## config.mk

```make
export PLATFORM = ihp-sg13g2
export DESIGN_NAME = alu_share_ctrl
export DESIGN_NICKNAME = d
export VERILOG_FILES = /design/src/rtl/alu_share_pkg.sv /design/src/rtl/alu_share_ctrl_rr_arb2.sv /design/src/rtl/alu_share_ctrl.sv
export SDC_FILE = /design/constraint.sdc
export NUM_CORES = 1
export LEC_CHECK = 0
export BUFFER_PORTS_ARGS = -buffer_cell sg13g2_buf_2
export CORE_MARGIN = 20
export CORE_UTILIZATION = 35
export DETAILED_ROUTE_END_ITERATION = 10
export HOLD_SLACK_MARGIN = 0.06
export RECOVER_POWER = 50
export SYNTH_ARGS = -nofsm -noshare
export SYNTH_HDL_FRONTEND = slang
export SYNTH_HIERARCHICAL = 1
export SYNTH_SLANG_ARGS = --single-unit
```

## constraint.sdc

```tcl
create_clock -name clk -period 3.32 [get_ports clk]
set_clock_uncertainty 0.2 [all_clocks]
set_input_delay 0.332 -clock clk [delete_from_list [all_inputs] [get_ports clk]]
set_output_delay 0.332 -clock clk [all_outputs]
set_load 0.05 [all_outputs]
```

## src/rtl/alu_share_pkg.sv

```systemverilog
// Shared types and defaults for the two-requester ALU sharing controller.
// Optional grant statistics are enabled with the ALU_SHARE_STATS_EN macro.
package alu_share_pkg;

  localparam int DATA_W_DEF = 32;
  localparam int OP_W_DEF   = 4;
  localparam int STAT_W     = 16;

  typedef enum logic [1:0] {
    IDLE = 2'd0,
    EXEC = 2'd1,
    RESP = 2'd2
  } state_e;

  // Counter increment that sticks at all-ones instead of wrapping.
  function automatic logic [STAT_W-1:0] sat_inc(input logic [STAT_W-1:0] val);
    if (val == {STAT_W{1'b1}}) begin
      return val;
    end
    return val + 1'b1;
  endfunction

endpackage

```

## src/rtl/alu_share_ctrl_rr_arb2.sv

```systemverilog
// Two-input round-robin arbiter; on contention the requester not granted last wins.
// last_grant resets to 1 so requester 0 wins the first contention.
module rr_arb2
  import alu_share_pkg::*;
(
  input  logic       clk,
  input  logic       reset,
  input  logic       en,
  input  logic [1:0] req,
  output logic [1:0] gnt
);

  logic last_grant_q;
  logic last_grant_d;

  always_comb begin
    gnt = 2'b00;
    if (en) begin
      case (req)
        2'b01:   gnt = 2'b01;
        2'b10:   gnt = 2'b10;
        2'b11:   gnt = last_grant_q ? 2'b01 : 2'b10;
        default: gnt = 2'b00;
      endcase
    end
    last_grant_d = last_grant_q;
    if (gnt != 2'b00) begin
      last_grant_d = gnt[1];
    end
  end

  always_ff @(posedge clk) begin
    if (reset) begin
      last_grant_q <= 1'b1;
    end else begin
      last_grant_q <= last_grant_d;
    end
  end

endmodule

```

## src/rtl/alu_share_ctrl.sv

```systemverilog
// Time-shares one ALU between two requesters: accept, execute, then hold the tagged result.
// Define ALU_SHARE_STATS_EN to add saturating per-requester grant counters.
module alu_share_ctrl
  import alu_share_pkg::*;
#(
  parameter int DATA_W = DATA_W_DEF,
  parameter int OP_W   = OP_W_DEF
)
(
  input  logic              clk,
  input  logic              reset,
  input  logic [1:0]        req_valid,
  output logic [1:0]        req_ready,
  input  logic [OP_W-1:0]   req_op0,
  input  logic [OP_W-1:0]   req_op1,
  input  logic [DATA_W-1:0] req_a0,
  input  logic [DATA_W-1:0] req_b0,
  input  logic [DATA_W-1:0] req_a1,
  input  logic [DATA_W-1:0] req_b1,
  output logic [DATA_W-1:0] alu_a,
  output logic [DATA_W-1:0] alu_b,
  output logic [OP_W-1:0]   alu_op,
  input  logic [DATA_W-1:0] alu_result,
  input  logic              alu_zero,
  output logic              resp_valid,
  input  logic              resp_ready,
  output logic              resp_id,
  output logic [DATA_W-1:0] resp_data,
  output logic              resp_zero,
  output logic              busy
`ifdef ALU_SHARE_STATS_EN
  ,
  output logic [STAT_W-1:0] grant_cnt0,
  output logic [STAT_W-1:0] grant_cnt1
`endif
);

  state_e            state_q, state_d;
  logic [DATA_W-1:0] alu_a_q, alu_a_d;
  logic [DATA_W-1:0] alu_b_q, alu_b_d;
  logic [OP_W-1:0]   alu_op_q, alu_op_d;
  logic              resp_valid_q, resp_valid_d;
  logic              resp_id_q, resp_id_d;
  logic [DATA_W-1:0] resp_data_q, resp_data_d;
  logic              resp_zero_q, resp_zero_d;
  logic              busy_q, busy_d;
  logic [1:0]        gnt;
  logic              arb_en;
`ifdef ALU_SHARE_STATS_EN
  logic [STAT_W-1:0] grant_cnt0_q, grant_cnt0_d;
  logic [STAT_W-1:0] grant_cnt1_q, grant_cnt1_d;
`endif

  // Grants are only offered while idle and never in a reset cycle.
  assign arb_en = (state_q == IDLE) && !reset;

  rr_arb2 u_arb (
    .clk   (clk),
    .reset (reset),
    .en    (arb_en),
    .req   (req_valid),
    .gnt   (gnt)
  );

  assign req_ready  = gnt;
  assign alu_a      = alu_a_q;
  assign alu_b      = alu_b_q;
  assign alu_op     = alu_op_q;
  assign resp_valid = resp_valid_q;
  assign resp_id    = resp_id_q;
  assign resp_data  = resp_data_q;
  assign resp_zero  = resp_zero_q;
  assign busy       = busy_q;
`ifdef ALU_SHARE_STATS_EN
  assign grant_cnt0 = grant_cnt0_q;
  assign grant_cnt1 = grant_cnt1_q;
`endif

  always_comb begin
    state_d      = state_q;
    alu_a_d      = alu_a_q;
    alu_b_d      = alu_b_q;
    alu_op_d     = alu_op_q;
    resp_valid_d = resp_valid_q;
    resp_id_d    = resp_id_q;
    resp_data_d  = resp_data_q;
    resp_zero_d  = resp_zero_q;
    busy_d       = busy_q;
`ifdef ALU_SHARE_STATS_EN
    grant_cnt0_d = grant_cnt0_q;
    grant_cnt1_d = grant_cnt1_q;
`endif
    case (state_q)
      IDLE: begin
        // The latched operands drive the ALU directly and persist after the operation.
        if (gnt != 2'b00) begin
          state_d   = EXEC;
          busy_d    = 1'b1;
          resp_id_d = gnt[1];
          alu_op_d  = gnt[1] ? req_op1 : req_op0;
          alu_a_d   = gnt[1] ? req_a1  : req_a0;
          alu_b_d   = gnt[1] ? req_b1  : req_b0;
`ifdef ALU_SHARE_STATS_EN
          if (gnt[1]) begin
            grant_cnt1_d = sat_inc(grant_cnt1_q);
          end else begin
            grant_cnt0_d = sat_inc(grant_cnt0_q);
          end
`endif
        end
      end
      EXEC: begin
        state_d      = RESP;
        resp_valid_d = 1'b1;
        resp_data_d  = alu_result;
        resp_zero_d  = alu_zero;
      end
      RESP: begin
        if (resp_ready) begin
          state_d      = IDLE;
          resp_valid_d = 1'b0;
          busy_d       = 1'b0;
        end
      end
      default: begin
        state_d      = IDLE;
        resp_valid_d = 1'b0;
        busy_d       = 1'b0;
      end
    endcase
  end

  always_ff @(posedge clk) begin
    if (reset) begin
      state_q      <= IDLE;
      alu_a_q      <= '0;
      alu_b_q      <= '0;
      alu_op_q     <= '0;
      resp_valid_q <= 1'b0;
      resp_id_q    <= 1'b0;
      resp_data_q  <= '0;
      resp_zero_q  <= 1'b0;
      busy_q       <= 1'b0;
`ifdef ALU_SHARE_STATS_EN
      grant_cnt0_q <= '0;
      grant_cnt1_q <= '0;
`endif
    end else begin
      state_q      <= state_d;
      alu_a_q      <= alu_a_d;
      alu_b_q      <= alu_b_d;
      alu_op_q     <= alu_op_d;
      resp_valid_q <= resp_valid_d;
      resp_id_q    <= resp_id_d;
      resp_data_q  <= resp_data_d;
      resp_zero_q  <= resp_zero_d;
      busy_q       <= busy_d;
`ifdef ALU_SHARE_STATS_EN
      grant_cnt0_q <= grant_cnt0_d;
      grant_cnt1_q <= grant_cnt1_d;
`endif
    end
  end

endmodule

```

==> flow_summary.json, run 1 <==
{
  "overflow": 0,
  "max-vdd-ir-drop_mv": 4.92,
  "grt.total_usage": 0.0816,
  "cp_common_cell": "buf_1",
  "wl_per_cell_um": 27.8,
  "ys_seq_area_frac": 0.498,
  "grt_antenna_before_repair": 0,
  "grt_pass1_wl_um": 41500,
  "syn_area_um2": 10500,
  "seqCellArea_um2": 5240,
  "reg2reg_from": "state_q[0]",
  "preCtsSetupSlack_ps": 1070,
  "wl_metal2_um": 16100,
  "fin_crit_sh": 0.750,
  "die_w_um": 214,
  "numCtsBuffers": 17,
  "rsz0062_at_grt": "false",
  "placementRows": 45,
  "dp.cells": 969,
  "required_ps": 2790,
  "holdPathEnd": "state_q[1]",
  "wl_um": 28400,
  "multi_input_area_um2": 4120,
  "max_cap_viol_count": 0,
  "clock_latency_ps": 300,
  "critPathCaptureType": "primary output",
  "drtIter0Drc": 248,
  "drive_gt1_frac": 0.191,
  "r2r_cells": 10,
  "crit_family": "buffers and inverters",
  "yosysWarnings": 4,
  "tns_ps": 0,
  "dr.pass1.iters": 4,
  "worst_slack_ps": 830,
  "tritoncts": "done",
  "cts_num_sinks": 107,
  "layout.nets": 1196,
  "hold_path_class": "input port to flip-flop",
  "cp_max_fo": 8,
  "p_total_mw": 3.74,
  "failed_checks": "max-fanout violations",
  "p_per_area_nw_per_um2": 260,
  "fmax_ghz": 0.402,
  "place_congestion": 0.542,
  "diodes": 0,
  "slowest_stage": "dlygate4sd3_1",
  "r2r_slack_ps": 1090,
  "cts_root_buf": "buf_8",
  "cts_setup_buffers": 0,
  "postRouteAntennaNets": 0,
  "finalMaxSlewViolations": 0,
  "hold_start": "resp_ready",
  "tightest_slew_ps": 311,
  "via_count": 5361,
  "cts.reportedPaths.clkPinSlew_ps": 30,
  "hold_viol": 0,
  "dieArea_um2": 45600,
  "post-dp-hpwl_um": 23100,
  "coreArea_um2": 29500,
  "slew_headroom": 0.876,
  "io_pins": 280,
  "final_cells": 1025,
  "syn_to_final_growth_pct": 36.5,
  "grt_max_degree": 17,
  "reg2reg_to": "alu_b[29]",
  "syn_avg_cell_area_um2": 18.5,
  "whs_path_depth": 4,
  "setup_viol": 0,
  "die_h_um": 214,
  "cp_slowest_stage_delay_ps": 370,
  "start_util": 0.357,
  "top_layer": "Metal4",
  "ys_ff_latch": 107,
  "metal4_length_um": 714,
  "status": "complete, but fails checks",
  "tap_cells": 0,
  "cts_buffer_depth": 2,
  "worst-path-buf-inv": 5,
  "h-tree-depth": 4,
  "min_period_ps": 2490,
  "vias_per_cell": 5.23,
  "worstSetupPathType": "input port to primary output",
  "leakagePower_nw": 1020,
  "synthCells": 569,
  "numPortBuffers": 279,
  "cp.arrival_ps": 1960,
  "drc": 0,
  "route.metal3.wl_um": 11700,
  "ys_types": 23,
  "path_cells": "dlygate4sd3_1, buf_1, nor2_2, nand2_1, a21oi_1, buf_1, buf_1, buf_2",
  "n_fill_cell": 1782,
  "drv_fanout": 1,
  "critPathLaunchType": "input port",
  "grt_pass1_vias": 5722
}
placed cells by master, fill, tap and decap left out:
cell type	count
or2_1	1
nor2_1	4
dlygate4sd3_1	34
a21o_1	3
nor2_2	2
a21oi_1	105
nand2_1	68
or2_2	1
a22oi_1	1
dfrbpq_1	107
nor2b_1	2
nand2b_1	2
o21ai_1	2
nand3_1	1
buf_8	1
buf_2	174
buf_1	182
mux2_1	68
nor3_1	135
buf_16	16
nor3_2	2
tiehi	107
inv_1	7
kinds of logic after synthesis:
kind of cell | synth area share
compound gates | 0.0968
buf+inv | 0.110
flops | 0.498
mux | 0.117
other cells | 0.00138
simple gates | 0.177
final cells by class:
cell class,instances,area share
Clock buffer,17,0.0521
Timing Repair Buffer,390,0.240
Multi-Input combinational cell,397,0.287
Tie cell,107,0.0540
Clock inverter,5,0.00189
Sequential cell,107,0.364
Inverter,2,0.000757
Yosys cell counts, drive strengths merged:
master | count | area (µm²)
dfrbpq | 107 | 5240
inv | 2 | 10.9
nand2 | 68 | 494
nand2b | 2 | 18.1
nor2 | 6 | 50.8
a21oi | 105 | 953
a21o | 3 | 38.1
nor3 | 137 | 1260
a22oi | 1 | 10.8
or2 | 2 | 20.0
nor2b | 2 | 18.1
mux2 | 68 | 1230
nand3 | 1 | 9.07
buf | 61 | 1150
o21ai | 2 | 18.1
tiehi | 2 | 14.5
worst reg2reg max path, stage by stage, from the launching register on:
cell and delay [ps]:
dfrbpq_1 220, or2_2 200, nor2_2 110, nand2_1 70, a21oi_1 180, buf_1 270
buf_1 240, buf_1 260, mux2_1 230, nor3_1 90, nor3_1 50
where the power goes:
| part | switching (mW) | internal (mW) |
|---|---|---|
| sequential | 0.0373 | 1.90 |
| combinational | 0.457 | 0.239 |
| clock | 0.377 | 0.726 |
| total | 0.871 | 2.87 |
registers in the layout, summed over array words and instances (netlist names):
signal / flops
alu_a: 32
state_q: 2
u_arb/last_grant_q: 1
resp_data: 32
alu_op: 4
resp_valid: 1
busy: 1
resp_zero: 1
resp_id: 1
alu_b: 32
metal layers:
layer   GRT usage  vias up
Metal2      0.215     2417
Metal5          0        -
Metal3      0.119       59
Metal4    0.00382        0
Metal1          -     2885
how the worst max path moves through the flow:
stage / startpoint / to / slack (ps) / cells after the start
final: reset / req_ready[1] / 830 / 8
after global routing: reset / req_ready[1] / 710 / 8
after CTS: reset / req_ready[1] / 910 / 8
after detailed placement: reset / alu_b[29] / 1070 / 10
after global placement: reset / alu_b[27] / 1130 / 10
after floorplan: state_q[0] / alu_a[4] / 1280 / 14
metrics by stage:
step | util | hold WS (ps) | instance area, µm²
after floorplan | - | 121 | 11300
after global placement | 0.449 | 79.5 | 13200
after detailed placement | 0.449 | 82.5 | 13200
after CTS | 0.494 | 71.9 | 14600
after global routing | 0.488 | 71.2 | 14400
final | 0.488 | 84.1 | 14400
what timing repair did:
item,in CTS,in global routing
resized for setup,0,0
endpoints found under the hold margin,37,0
hold buffers,34,0
Note: power is estimated with default switching activity, not from simulation.
==> inputs of run 2 (changes only) <==
==> constraint.sdc (replaced) <==
create_clock -name clk -period 2.4 [get_ports clk]
set_clock_uncertainty 0.2 [all_clocks]
set_input_delay 0.24 -clock clk [delete_from_list [all_inputs] [get_ports clk]]
set_output_delay 0.24 -clock clk [all_outputs]
set_load 0.05 [all_outputs]
==> run 2 against run 1 <==
The run still ends with max-fanout violations unresolved. Non-clock buffer count increased by 113. Hold slack got worse by 14 ps. Sequential share of layout area decreased by 4.0 points. Count of clock-buffer cells in the layout unchanged. Utilization increased by 6.0 points. Highest routed layer unchanged. Clock power increased by 38%. Register-to-register slack got worse by 980 ps. Sequential cell count unchanged. Critical endpoint is now alu_b[27]. Die area unchanged.
==> flow_summary.json, run 2 (same netlist as run 1, synthesis figures left out) <==
{
  "hold_path_class": "input port to flip-flop",
  "p_int_mw": 4.09,
  "drive_gt1_frac": 0.184,
  "dr.pass1.iters": 4,
  "diodes": 0,
  "place_congestion": 0.539,
  "slew_headroom": 0.818,
  "critPathCaptureType": "flip-flop",
  "cts_setup_buffers": 0,
  "required_ps": 2380,
  "cts_root_buf": "buf_8",
  "rsz0062_at_grt": "false",
  "p_clk_frac": 0.286,
  "switching_share": 0.231,
  "numCtsBuffers": 17,
  "cts.reportedPaths.clkPinSlew_ps": 30,
  "die_h_um": 214,
  "cp_max_fo": 8,
  "p_seq_frac": 0.504,
  "via_count": 5913,
  "crit_family": "buffers and inverters",
  "drtIter0Drc": 297,
  "vias_per_cell": 5.20,
  "n_fill_cell": 1629,
  "wl_um": 30300,
  "coreArea_um2": 29500,
  "grt_max_degree": 17,
  "tap_cells": 0,
  "hold_ws_ps": 69.7,
  "drv_fanout": 1,
  "wl_per_cell_um": 26.6,
  "grt_pass1_wl_um": 44800,
  "worstSetupPathType": "input port to flip-flop",
  "max-vdd-ir-drop_mv": 4.46,
  "final_cells": 1138,
  "drc": 0,
  "fmax_ghz": 0.435,
  "status": "complete, but fails checks",
  "worst-path-buf-inv": 5,
  "hold_viol": 0,
  "post-dp-hpwl_um": 23200,
  "dieArea_um2": 45600,
  "die_w_um": 214,
  "placementRows": 45,
  "preCtsSetupSlack_ps": 436,
  "p_sw_mw": 1.23,
  "p_total_mw": 5.32,
  "worst_slack_ps": 102,
  "overflow": 0,
  "p_per_area_nw_per_um2": 329,
  "leakagePower_nw": 953,
  "pwr-share-comb": 0.209,
  "clock_latency_ps": 300,
  "path_cells": "dlygate4sd3_1, buf_2, nor2_2, nand2_1, a21oi_2, buf_2, buf_1, mux2_1, dlygate4sd3_1, nor3_1, nor3_1",
  "cp_slowest_stage_delay_ps": 390,
  "layout.nets": 1309,
  "grt.total_usage": 0.0878,
  "grt_pass1_vias": 6179,
  "setup_viol": 0,
  "io_pins": 280,
  "cp.arrival_ps": 2280,
  "mostFrequentLayoutCells": "184 x buf_2, 183 x buf_1, 135 x nor3_1, 134 x dlygate4sd3_1",
  "start_util": 0.357,
  "final_common_cell": "buf_2",
  "postRouteAntennaNets": 0,
  "finalMaxSlewViolations": 0,
  "cts_num_sinks": 107,
  "max_cap_viol_count": 0,
  "numPortBuffers": 279,
  "tns_ps": 0,
  "tritoncts": "done",
  "fin_crit_sh": 0.957,
  "dp.cells": 982,
  "syn_to_final_growth_pct": 53.3,
  "failed_checks": "max-fanout violations",
  "critPathLaunchType": "input port",
  "slowest_stage": "dlygate4sd3_1",
  "grt_antenna_before_repair": 0,
  "tightest_slew_ps": 456,
  "min_period_ps": 2300,
  "cts_buffer_depth": 2,
  "h-tree-depth": 4
}
## run 2: changes by cell type in the layout (fill, tap and decap cells not counted), sizes merged
cell / previous run / this run
buf: 373 / 386
dlygate4sd3: 34 / 134
## run 2: final timing paths
check	depth (start not counted)	startpoint	slack, ps	endpoint
setup / recovery	11	reset	100	alu_b[27]
setup reg to reg	10	state_q[0]	110	alu_b[27]
hold reg to reg	2	alu_a[25]	90	alu_a[25]
hold / removal	4	req_a1[23]	70	alu_a[23]
## run 2: power by group through the flow
stage          sequential, mW  combinational [mW]  clock (mW)
6_report                 2.69                1.12        1.52
5_1_grt                  2.70                1.20        1.63
4_1_cts                  2.69                1.14        1.56
3_5_place_dp             2.71               0.986           0
3_3_place_gp             2.71               0.982           0
2_1_floorplan            2.96               0.483           0
## run 2: per-stage QoR
| stage | cell area, µm² | utilization |
|---|---|---|
| finish | 16200 | 0.548 |
| global route | 16200 | 0.548 |
| CTS | 16300 | 0.554 |
| detailed placement | 13400 | 0.454 |
| global placement | 13400 | 0.454 |
| floorplan | 11300 | - |
## run 2: final cells by class
| cell class | count | area, µm² | share of cell area |
|---|---|---|---|
| Sequential cell | 107 | 5240 | 0.324 |
| Timing Repair Buffer | 503 | 5220 | 0.323 |
| Multi-Input combinational cell | 397 | 4130 | 0.255 |
| Tie cell | 107 | 777 | 0.0481 |
| Clock buffer | 17 | 749 | 0.0464 |
| Clock inverter | 5 | 27.2 | 0.00168 |
| Inverter | 2 | 10.9 | 0.000674 |
## run 2: worst register-to-register path, stage by stage, from the launching register on
cell           delay (ps)
dfrbpq_1              220
or2_2                 210
nor2_2                120
nand2_1               100
a21oi_2               140
buf_2                 180
buf_1                 230
mux2_1                220
dlygate4sd3_1         390
nor3_1                110
nor3_1                 60
## run 2: timing repair
action	4_1_cts	5_1_grt
setup endpoints to repair	0	32
gates resized for setup	0	2
hold buffers	134	0
hold endpoints to repair	87	0
## run 2: layer usage
layer / wire, µm / GRT usage / vias to the layer above
Metal5: 0 / 0 / -
Metal4: 899 / 0.00206 / 0
Metal3: 12100 / 0.125 / 105
Metal2: 17200 / 0.237 / 2700
Metal1: - / - / 3108
==> inputs of run 3 (changes only) <==
--- a/config.mk
+++ b/config.mk
@@ -9,8 +9,9 @@
 export CORE_MARGIN = 20
 export CORE_UTILIZATION = 35
 export DETAILED_ROUTE_END_ITERATION = 10
-export HOLD_SLACK_MARGIN = 0.06
+export GPL_TIMING_DRIVEN = 0
 export RECOVER_POWER = 50
+export REMOVE_ABC_BUFFERS = 1
 export SYNTH_ARGS = -nofsm -noshare
 export SYNTH_HDL_FRONTEND = slang
 export SYNTH_HIERARCHICAL = 1
==> run 3 against run 2 <==
The flow still finishes with violations (max-fanout violations). Die area unchanged. Global-route usage increased by 0.12 points. Sequential power about the same. Sequential cell count unchanged. Critical path depth unchanged. Sequential share of layout area increased by 2.8 points. Hold slack got worse by 32 ps. Fmax increased by 2.6%. Total power decreased by 1.0%. Cell area decreased by 8.0%. Via count decreased by 7.2%.
==> flow_summary.json, run 3 (same netlist as run 1, synthesis figures left out) <==
{
  "status": "complete, but fails checks",
  "failed_checks": "max-fanout violations",
  "layout.nets": 1213,
  "post-dp-hpwl_um": 24600,
  "final_common_cell": "buf_2",
  "grt.total_usage": 0.0890,
  "multi_input_area_um2": 4230,
  "critPathLaunchType": "flip-flop",
  "wl_per_cell_um": 29.4,
  "tns_ps": 0,
  "cp_slowest_stage_delay_ps": 210,
  "grtUsagemetal4": 0,
  "required_ps": 1960,
  "finalMaxSlewViolations": 0,
  "cts.reportedPaths.clkPinSlew_ps": 30,
  "min_period_ps": 2240,
  "gr-usage-metal2": 0.203,
  "slowest_stage": "dfrbpq_2",
  "setup_viol": 0,
  "numPortBuffers": 279,
  "clock_latency_ps": 300,
  "syn_to_final_growth_pct": 41.1,
  "r2r_cells": 16,
  "numCtsBuffers": 17,
  "grt_pass1_wl_um": 45200,
  "cts_num_sinks": 107,
  "placementRows": 45,
  "hold_viol": 0,
  "postRouteAntennaNets": 0,
  "tritoncts": "done",
  "max_cap_viol_count": 0,
  "die_h_um": 214,
  "fmax_ghz": 0.447,
  "tap_cells": 0,
  "max-vdd-ir-drop_mv": 2.20,
  "dp.cells": 982,
  "p_per_area_nw_per_um2": 354,
  "final_cells": 1042,
  "place_congestion": 0.614,
  "drive_gt1_frac": 0.242,
  "drv_fanout": 1,
  "vias_per_cell": 5.27,
  "overflow": 0,
  "use_metal3": 0.158,
  "slew_headroom": 0.882,
  "fin_crit_sh": 0.933,
  "r2r_slack_ps": 170,
  "dr.pass1.iters": 4,
  "start_util": 0.357,
  "grt_pass1_vias": 6135,
  "cts_root_buf": "buf_8",
  "path_cells": "or2_2, buf_4, buf_4, nor2_2, nand2_2, a21oi_2, buf_8, buf_4, buf_2, buf_2, buf_2",
  "grt_antenna_before_repair": 0,
  "io_pins": 280,
  "grt_max_degree": 17,
  "seqCellArea_um2": 5250,
  "preCtsSetupSlack_ps": -1380,
  "top_usage_layer": "Metal2",
  "tightest_slew_ps": 296,
  "hold_path_class": "input port to flip-flop",
  "startpoint": "state_q[0]",
  "cts_buffer_depth": 2,
  "worstSetupPathType": "flip-flop to primary output",
  "worst_slack_ps": 160,
  "cp_max_fo": 8,
  "cp.arrival_ps": 1800,
  "via_count": 5488,
  "leakagePower_nw": 1010,
  "crit_end": "req_ready[1]",
  "reg2reg_from": "state_q[0]",
  "drtIter0Drc": 213,
  "n_fill_cell": 1723,
  "coreArea_um2": 29500,
  "diodes": 0,
  "h-tree-depth": 4,
  "drc": 0,
  "reg2reg_to": "alu_b[22]",
  "mostFrequentLayoutCells": "192 x buf_2, 161 x buf_1, 121 x nor3_1, 107 x tiehi, 105 x dfrbpq_1",
  "critPathCaptureType": "primary output",
  "hold_ws_ps": 37.4,
  "utilization": 0.504,
  "dieArea_um2": 45600,
  "die_w_um": 214,
  "wl_um": 30600
}
## run 3: through the flow
step | power [mW] | area, µm²
final | 5.27 | 14900
after global placement | 3.71 | 12700
after detailed placement | 3.71 | 13300
after CTS | 5.32 | 14900
after global routing | 5.46 | 14900
after floorplan | 3.33 | 10100
## run 3: timing repair
| action | 4_1_cts | 5_1_grt |
|---|---|---|
| endpoints found under the hold margin | 37 | 0 |
| hold buffers | 35 | 0 |
| pin swaps | 3 | 5 |
| endpoints found under the setup margin | 72 | 70 |
| gates resized for setup | 49 | 24 |
| setup buffers | 5 | 3 |
## run 3: critical path: cells and delay by family (launching register included)
kind	cells	cell delay, ps
buffers and inverters	7	930
AOI/OAI and AO/OA	1	80
DFF	1	210
and+or+nand+nor	3	290
## run 3: report_power, final
group / switching (mW) / internal (mW)
sequential: 0.0517 / 2.63
clock: 0.525 / 1.00
combinational: 0.675 / 0.380
total: 1.25 / 4.02
## run 3: worst min path at each step
stage               depth (start not counted)  slack, ps      endpoint      start
floorplan                                   1         90  resp_data[0]      reset
global placement                            2         80     alu_b[11]  alu_b[11]
detailed placement                          2         80     alu_b[19]  alu_b[19]
CTS                                         2          5     alu_a[24]      reset
global route                                4         20      alu_b[9]  req_b1[9]
finish                                      4         40      alu_a[2]  req_a1[2]
## run 3: layout make-up
type / count / area share
flip-flops and latches: 107 / 0.353
repair buffers: 407 / 0.257
multi-input cells: 397 / 0.285
clock buffers: 17 / 0.0504
clock inverters: 5 / 0.00183
tie cells: 107 / 0.0522
inverters: 2 / 0.000732
## run 3: layer usage
metal | wire length (µm) | share of wire
Metal5 | 9 | 0.00029
Metal4 | 228 | 0.0074
Metal3 | 15300 | 0.50
Metal2 | 15100 | 0.49
